`config.mk`:
```
export PLATFORM = ihp-sg13g2
export DESIGN_NAME = spike_rate_encoder
export DESIGN_NICKNAME = d
export VERILOG_FILES = /design/src/rtl/spike_rate_encoder.sv
export SDC_FILE = /design/constraint.sdc
export NUM_CORES = 1
export LEC_CHECK = 0
export ABC_AREA = 1
export ABC_CLOCK_PERIOD_IN_PS = 1400
export BUFFER_PORTS_ARGS = -buffer_cell sg13g2_buf_2
export CAP_MARGIN = 40
export CORE_MARGIN = 18
export CORE_UTILIZATION = 45
export CTS_CLUSTER_SIZE = 8
export DETAILED_ROUTE_END_ITERATION = 8
export PLACE_DENSITY = 0.69
export SETUP_SLACK_MARGIN = 0.2
export SLEW_MARGIN = 10
export SYNTH_ARGS = -nofsm -noshare
export SYNTH_HDL_FRONTEND = slang
export SYNTH_SLANG_ARGS = --single-unit
```
`constraint.sdc`:
```
create_clock -name clk -period 1.4 [get_ports clk]
set_input_delay 0.28 -clock clk [delete_from_list [all_inputs] [get_ports clk]]
set_output_delay 0.28 -clock clk [all_outputs]
set_load 0.01 [all_outputs]
```
`src/rtl/spike_rate_encoder.sv`:
```
// Rate encoder: one phase accumulator per channel turns an intensity vector into spike trains over a fixed window.
// Optional SPIKE_ENC_DITHER_EN seeds each channel's accumulator from a shared 8-bit LFSR at window load.
module spike_rate_encoder #(
    parameter int N_CH   = 8,
    parameter int DATA_W = 8,
    parameter int WINDOW = 256
) (
    input  logic                   clk,
    input  logic                   rst_n,
    input  logic [N_CH*DATA_W-1:0] in_data,
    input  logic                   in_valid,
    output logic                   in_ready,
    input  logic                   halt,
    output logic [N_CH-1:0]        spike_out,
    output logic                   busy,
    output logic                   window_done
);
    localparam int               CNT_W    = $clog2(WINDOW);
    localparam logic [CNT_W-1:0] LAST_CNT = CNT_W'(WINDOW - 1);

    typedef enum logic {S_IDLE, S_RUN} state_t;

    state_t                      r_state;
    logic [N_CH*DATA_W-1:0]      r_shadow;
    logic                        r_shadow_full;
    logic [N_CH-1:0][DATA_W-1:0] r_int;
    logic [N_CH-1:0][DATA_W-1:0] r_acc;
    logic [CNT_W-1:0]            r_count;
    logic [N_CH-1:0]             r_spike;
    logic                        r_done;

    logic                        w_accept;
    logic [N_CH-1:0][DATA_W:0]   w_sum;
    logic [N_CH-1:0][DATA_W-1:0] w_acc_init;

    assign in_ready    = !r_shadow_full && !halt;
    assign w_accept    = in_valid && in_ready;
    assign spike_out   = r_spike;
    assign busy        = (r_state == S_RUN);
    assign window_done = r_done;

    // The carry out of each accumulator is that channel's spike.
    always_comb begin
        for (int k = 0; k < N_CH; k++)
            w_sum[k] = {1'b0, r_acc[k]} + {1'b0, r_int[k]};
    end

`ifdef SPIKE_ENC_DITHER_EN
    logic [7:0] r_lfsr;

    function automatic logic [7:0] rotl8(input logic [7:0] v, input int s);
        logic [15:0] d;
        d = {v, v} << s;
        return d[15:8];
    endfunction

    always_ff @(posedge clk) begin
        if (!rst_n)
            r_lfsr <= 8'h01;
        else if (r_state == S_RUN)
            r_lfsr <= {1'b0, r_lfsr[7:1]} ^ (r_lfsr[0] ? 8'hB8 : 8'h00);
    end

    // Each channel sees a different rotation so the trains start out of phase.
    always_comb begin
        for (int k = 0; k < N_CH; k++)
            w_acc_init[k] = DATA_W'(rotl8(r_lfsr, k % 8));
    end
`else
    assign w_acc_init = '0;
`endif

    always_ff @(posedge clk) begin
        if (!rst_n) begin
            r_state       <= S_IDLE;
            r_shadow      <= '0;
            r_shadow_full <= 1'b0;
            r_int         <= '0;
            r_acc         <= '0;
            r_count       <= '0;
            r_spike       <= '0;
            r_done        <= 1'b0;
        end else if (halt) begin
            r_state       <= S_IDLE;
            r_shadow_full <= 1'b0;
            r_count       <= '0;
            r_spike       <= '0;
            r_done        <= 1'b0;
        end else begin
            if (w_accept)
                r_shadow <= in_data;
            case (r_state)
                S_IDLE: begin
                    r_spike       <= '0;
                    r_done        <= 1'b0;
                    r_shadow_full <= w_accept;
                    if (r_shadow_full) begin
                        r_state <= S_RUN;
                        r_count <= '0;
                        for (int k = 0; k < N_CH; k++) begin
                            r_int[k] <= r_shadow[k*DATA_W +: DATA_W];
                            r_acc[k] <= w_acc_init[k];
                        end
                    end
                end
                S_RUN: begin
                    r_shadow_full <= r_shadow_full || w_accept;
                    for (int k = 0; k < N_CH; k++) begin
                        r_acc[k]   <= w_sum[k][DATA_W-1:0];
                        r_spike[k] <= w_sum[k][DATA_W];
                    end
                    // The last update of the window raises window_done alongside its spikes.
                    if (r_count == LAST_CNT) begin
                        r_done  <= 1'b1;
                        r_count <= '0;
                        r_state <= S_IDLE;
                    end else begin
                        r_done  <= 1'b0;
                        r_count <= r_count + CNT_W'(1);
                    end
                end
                default: r_state <= S_IDLE;
            endcase
        end
    end
endmodule
```
==> qor.yml, run 1 <==
timing:
  hold_viol_final: 0
  rsz0062_at_grt: "true"
  fin_crit_ns: 1.34
  fin_worst_skew_ns: 0.0127
  max_freq_mhz: 747
  drv_fanout: 0
  worstMarginPinSlew_ns: 0.284
  fin_ws_ns: 0.0618
  relSlewSlack: 0.887
  final.period_utilization: 0.956
  final_max_slew_viol_count: 0
  finalSetupViolCount: 0
cells_and_area:
  post-route-util: 0.589
  drive_gt1_frac: 0.181
  mostFrequentLayoutCells: "buf_1 (229), tiehi (211), a21oi_1 (203)"
  multi_input_area_um2: 7430
  num-fill-cells: 2237
  design_area_um2: 24600
  final-instance-count-excl-fill: 1768
  final_common_cell: "buf_1"
  fin_nets: 1836
  num_antenna_cells: 0
  syn_to_final_growth_pct: 29.8
  final-seq-area_um2: 10400
synth:
  avgSynthCellArea_um2: 15.5
  synth_seq_cells: 211
  ys_seq_area_frac: 0.544
  syn_inst: 1225
  synth.distinct_cells: 25
  netlist_area_um2: 19000
  ys_warn_count: 1
worst_setup_path:
  end_kind: "flop"
  ff2ff_path_depth: 14
  startpoint_type: "flop"
  critPathKind: "reg2reg"
  cp_max_fo: 2
  crit_arrival_ns: 1.51
  required_ns: 1.57
die:
  dieWidth_um: 241
  rows: 54
  die_area_um2: 58300
  die_y_um: 241
  coreArea_um2: 41800
  tap_cells: 0
  ios: 79
  initial_core_util: 0.454
power:
  leakage_nw: 1210
  p_total_mw: 13.9
  peakVddDrop_mv: 20.0
  p_per_area_nw_per_um2: 564
hold_path:
  hold_class: "in2reg"
  min_path_cells: 3
clock_network:
  cts_buffers: 32
  htree_levels: 2
  tritoncts: "built"
  clkLatencyLatePin_ns: 0.30
  postCtsHoldBufs: 0
  cts.clk_slew.worst_paths_ns: 0.03
  clockBufferDepth: 3
  clkSinkCount: 211
  cts-root-buf: "buf_8"
place:
  port_buffers: 78
  routabilityCongestion: 0.478
  place_hpwl_um: 23900
  dp_slack_ns: 0.0421
  placed_cell_area_um2: 21600
  placed_cells: 1560
global_route:
  grt_pass1_wl_um: 54600
  overflow: 0
  grt_util_all_layers: 0.0761
  grt_max_degree: 9
  grt_pass1_vias: 9099
  antenna_found_initial: 0
route:
  drt-initial-drc-count: 387
  first_pass_iters: 4
  avgRoutedWirePerCell_um: 19.5
  vias_per_cell: 5.15
  drcViolationCount: 0
  vias: 9101
  wl_um: 34500
  detail-route-antenna-nets: 0
flow_run:
  cap_violations: 0
outcome:
  outcome: "finished, final reports clean"
==> timing repair <==
action	CTS	global route
setup endpoints to repair	40	89
gates resized for setup	58	81
setup buffers	129	45
pin swaps	34	46
gates cloned	0	0
==> critical path, cell delays in order, from the launching register on <==
cell	delay, ns
dfrbpq_2	0.19
nand2_2	0.06
o21ai_1	0.13
buf_1	0.10
buf_1	0.07
buf_1	0.07
buf_1	0.06
buf_2	0.07
buf_2	0.07
buf_2	0.06
buf_2	0.07
buf_2	0.07
buf_2	0.07
o21ai_1	0.06
a21oi_1	0.06
==> cell families after synthesis <==
logic type | after synthesis | share of synthesized area
AOI/OAI and AO/OA | 412 | 0.200
and+or+nand+nor | 332 | 0.146
buffers and inverters | 226 | 0.0760
DFF | 211 | 0.544
xor gates and xnor gates | 43 | 0.0329
other | 1 | 0.000382
==> sequential cells by signal, summed over array words and instances (netlist names) <==
name and cells:
window_done 1, r_shadow 64, r_count 8, r_acc 64
spike_out 8, r_int 64, r_shadow_full 1, busy 1
==> synth_stat cells <==
cell | count | share of area
buf_8 | 4 | 0.0050
dfrbpq_1 | 211 | 0.54
a22oi_1 | 1 | 0.00057
nand3_1 | 21 | 0.010
xor2_1 | 43 | 0.033
inv_2 | 1 | 0.00038
nor3_1 | 10 | 0.0048
nand2_1 | 168 | 0.064
o21ai_1 | 184 | 0.088
a21oi_2 | 1 | 0.00076
nand2_2 | 52 | 0.030
buf_2 | 8 | 0.0038
buf_1 | 55 | 0.021
nand3b_1 | 5 | 0.0033
nor2b_1 | 9 | 0.0043
dlygate4sd2_1 | 1 | 0.00076
inv_1 | 157 | 0.045
nor2_2 | 1 | 0.00057
nand2b_1 | 4 | 0.0019
tiehi | 1 | 0.00038
a21o_1 | 9 | 0.0060
nor2_1 | 26 | 0.0099
a21oi_1 | 212 | 0.10
a221oi_1 | 5 | 0.0038
and2_1 | 36 | 0.017
==> cell type report <==
| cell class | instances | area share |
|---|---|---|
| tie cells | 211 | 0.0621 |
| multi-input cells | 787 | 0.302 |
| flip-flops and latches | 211 | 0.422 |
| repair buffers | 367 | 0.121 |
| clock buffers | 34 | 0.0582 |
| inverters | 158 | 0.0353 |
==> metrics by stage <==
step | TNS, ns | hold slack (ns)
floorplan | 0 | 0.268
global placement | 0 | 0.277
finish | 0 | 0.179
CTS | 0 | 0.157
global route | -0.109 | 0.153
detailed placement | 0 | 0.280
==> power by group <==
group / internal [mW] / switching, mW
registers: 8.37 / 0.0656
clock network: 3.25 / 1.72
logic: 0.173 / 0.318
total: 11.8 / 2.10
==> final timing paths <==
check	from	endpoint	slack (ns)
max reg2reg	r_acc[0]$_SDFFE_PN0P_	r_acc[2]$_SDFFE_PN0P_	0.06
max	r_acc[0]$_SDFFE_PN0P_	r_acc[2]$_SDFFE_PN0P_	0.06
min	in_data[36]	r_shadow[36]$_SDFFE_PN0P_	0.18
min reg2reg	r_shadow[5]$_SDFFE_PN0P_	r_shadow[5]$_SDFFE_PN0P_	0.29
==> per-layer routing <==
metal   up-vias  track usage  routed length [um]
Metal3      169        0.114               13700
Metal1     5038            -                   -
Metal2     3892        0.199               19800
Metal4        2      0.00105                 996
Metal5        -            0                   3
Power figures use the tool's default switching activity.
==> inputs of run 2 (changes only) <==
Settings changed: CAP_MARGIN 40 to default, CORE_ASPECT_RATIO from default to 1.1.
==> run 2 against run 1 <==
Effect of this change: combinational power is essentially flat; critical path type unchanged; fmax fell by 2.7%; core utilization is 0.83 points higher; non-clock buffer count rose by 11; flip-flop and latch count unchanged; final cell count up 0.62%; global-route usage barely moved; final area increased by 0.24%; critical path depth fell by 1; first-iteration DRC count increased by 15%; power is 0.16% lower; largest power group unchanged; sequential power barely moved.
==> qor.yml, run 2 (synthesis gave the netlist of run 1 again) <==
timing:
  max_freq_mhz: 727
  rsz0062_at_grt: "true"
  fin_crit_ns: 1.38
  worstMarginPinSlew_ns: 0.285
  finalSetupViolCount: 0
  hold_ws_ns: 0.183
  relSlewSlack: 0.886
  drv_fanout: 0
  final.period_utilization: 0.983
  fin_worst_skew_ns: 0.00610
  hold_viol_final: 0
  fin_ws_ns: 0.0245
  final_max_slew_viol_count: 0
power:
  p_per_area_nw_per_um2: 562
  peakVddDrop_mv: 10.9
  leakage_nw: 1170
route:
  drt-initial-drc-count: 445
  metal4_length_um: 1250
  avgRoutedWirePerCell_um: 19.3
  metal3_length_um: 13100
  first_pass_iters: 5
  metal2_length_um: 20000
  drcViolationCount: 0
  vias: 9171
  wl_um: 34400
  detail-route-antenna-nets: 0
  vias_per_cell: 5.16
worst_setup_path:
  cp_cell_sequence: "nand2_2 > o21ai_1 > nand2_2 > buf_1 > buf_1 > buf_2 > buf_2 > buf_1 > buf_1 > buf_1 > and2_1 > o21ai_1 > a21oi_1"
  slowest_delay_ns: 0.19
  required_ns: 1.57
  cpMostUsedCell: "buf_1"
  slowest_stage: "dfrbpq_2"
  crit_arrival_ns: 1.55
  end_kind: "flop"
  cp_max_fo: 3
  path_buf_inv: 7
  startpoint_type: "flop"
  critPathTopFamily: "buffers and inverters"
  critPathKind: "reg2reg"
place:
  place_hpwl_um: 23500
  port_buffers: 78
  routabilityCongestion: 0.486
  dp_slack_ns: 0.0402
global_route:
  antenna_found_initial: 0
  grt_util_all_layers: 0.0765
  grt_pass1_wl_um: 54800
  grt_max_degree: 9
  overflow: 0
  grt_pass1_vias: 8947
cells_and_area:
  final_common_cell: "buf_1"
  syn_to_final_growth_pct: 30.1
  mostFrequentLayoutCells: "buf_1 (254), tiehi (211), a21oi_1 (204)"
  num_antenna_cells: 0
  drive_gt1_frac: 0.173
  top_regs: "r_acc: 64 flops, r_int: 64 flops, r_shadow: 64 flops"
  fin_nets: 1847
die:
  die_area_um2: 58300
  rows: 56
  initial_core_util: 0.459
  tap_cells: 0
  ios: 79
  die_y_um: 251
  coreArea_um2: 41400
  dieWidth_um: 232
clock_network:
  postCtsHoldBufs: 0
  clkLatencyLatePin_ns: 0.30
  clockBufferDepth: 3
  tritoncts: "built"
  cts-root-buf: "buf_8"
  clkSinkCount: 211
  cts_buffers: 32
  htree_levels: 2
  cts.clk_slew.worst_paths_ns: 0.03
hold_path:
  hold_class: "in2reg"
flow_run:
  cap_violations: 0
outcome:
  outcome: "finished, final reports clean"
## run 2: changes by cell type in the layout (fill, tap and decap cells not counted), sizes merged
cell	previous run	this run
buf	401	412
## run 2: worst paths after layout
path,start,end,slack [ns],cells past startpoint
min,in_data[58],r_shadow[58]$_SDFFE_PN0P_,0.18,3
min reg2reg,r_shadow[37]$_SDFFE_PN0P_,r_shadow[37]$_SDFFE_PN0P_,0.29,2
max reg2reg,r_int[48]$_SDFFE_PN0P_,r_acc[50]$_SDFFE_PN0P_,0.02,13
max,r_int[48]$_SDFFE_PN0P_,r_acc[50]$_SDFFE_PN0P_,0.02,13
## run 2: report_power, final
| group | switching, mW | total (mW) | internal, mW |
|---|---|---|---|
| sequential | 0.0636 | 8.44 | 8.37 |
| clock | 1.70 | 4.95 | 3.25 |
| combinational | 0.316 | 0.492 | 0.175 |
## run 2: final cells by class
cell class              instances  area (um2)
repair buffers                378        3050
clock buffers                  34        1430
tie cells                     211        1530
flip-flops and latches        211       10400
multi-input cells             787        7420
inverters                     158         869
fillers                      2211       16600
## run 2: what timing repair did
action	4_1_cts	5_1_grt
endpoints found under the setup margin	34	92
resized for setup	64	61
pin swaps	30	38
hold endpoints to repair	0	0
setup buffers	143	44
## run 2: metrics by stage
step	std cells	power (mW)	setup TNS, ns	utilization	instance area [um2]
3_3_place_gp	1558	8.96	0	0.521	21600
2_1_floorplan	1435	8.78	0	-	20500
5_1_grt	1779	14.2	-0.149	0.597	24700
6_report	1779	13.9	0	0.597	24700
3_5_place_dp	1558	8.97	0	0.521	21600
4_1_cts	1735	13.9	0	0.586	24200
## run 2: metal layers
metal,up-vias,share of wire,global-route usage
Metal5,-,0.000029,0
Metal4,2,0.036,0.000458
Metal3,186,0.38,0.109
Metal2,3923,0.58,0.209
Metal1,5060,-,-
## run 2: worst min-delay path: cells and delay by family
kind                   cells  cell delay, ns
buffers and inverters      1            0.06
AOI/OAI and AO/OA          2            0.11
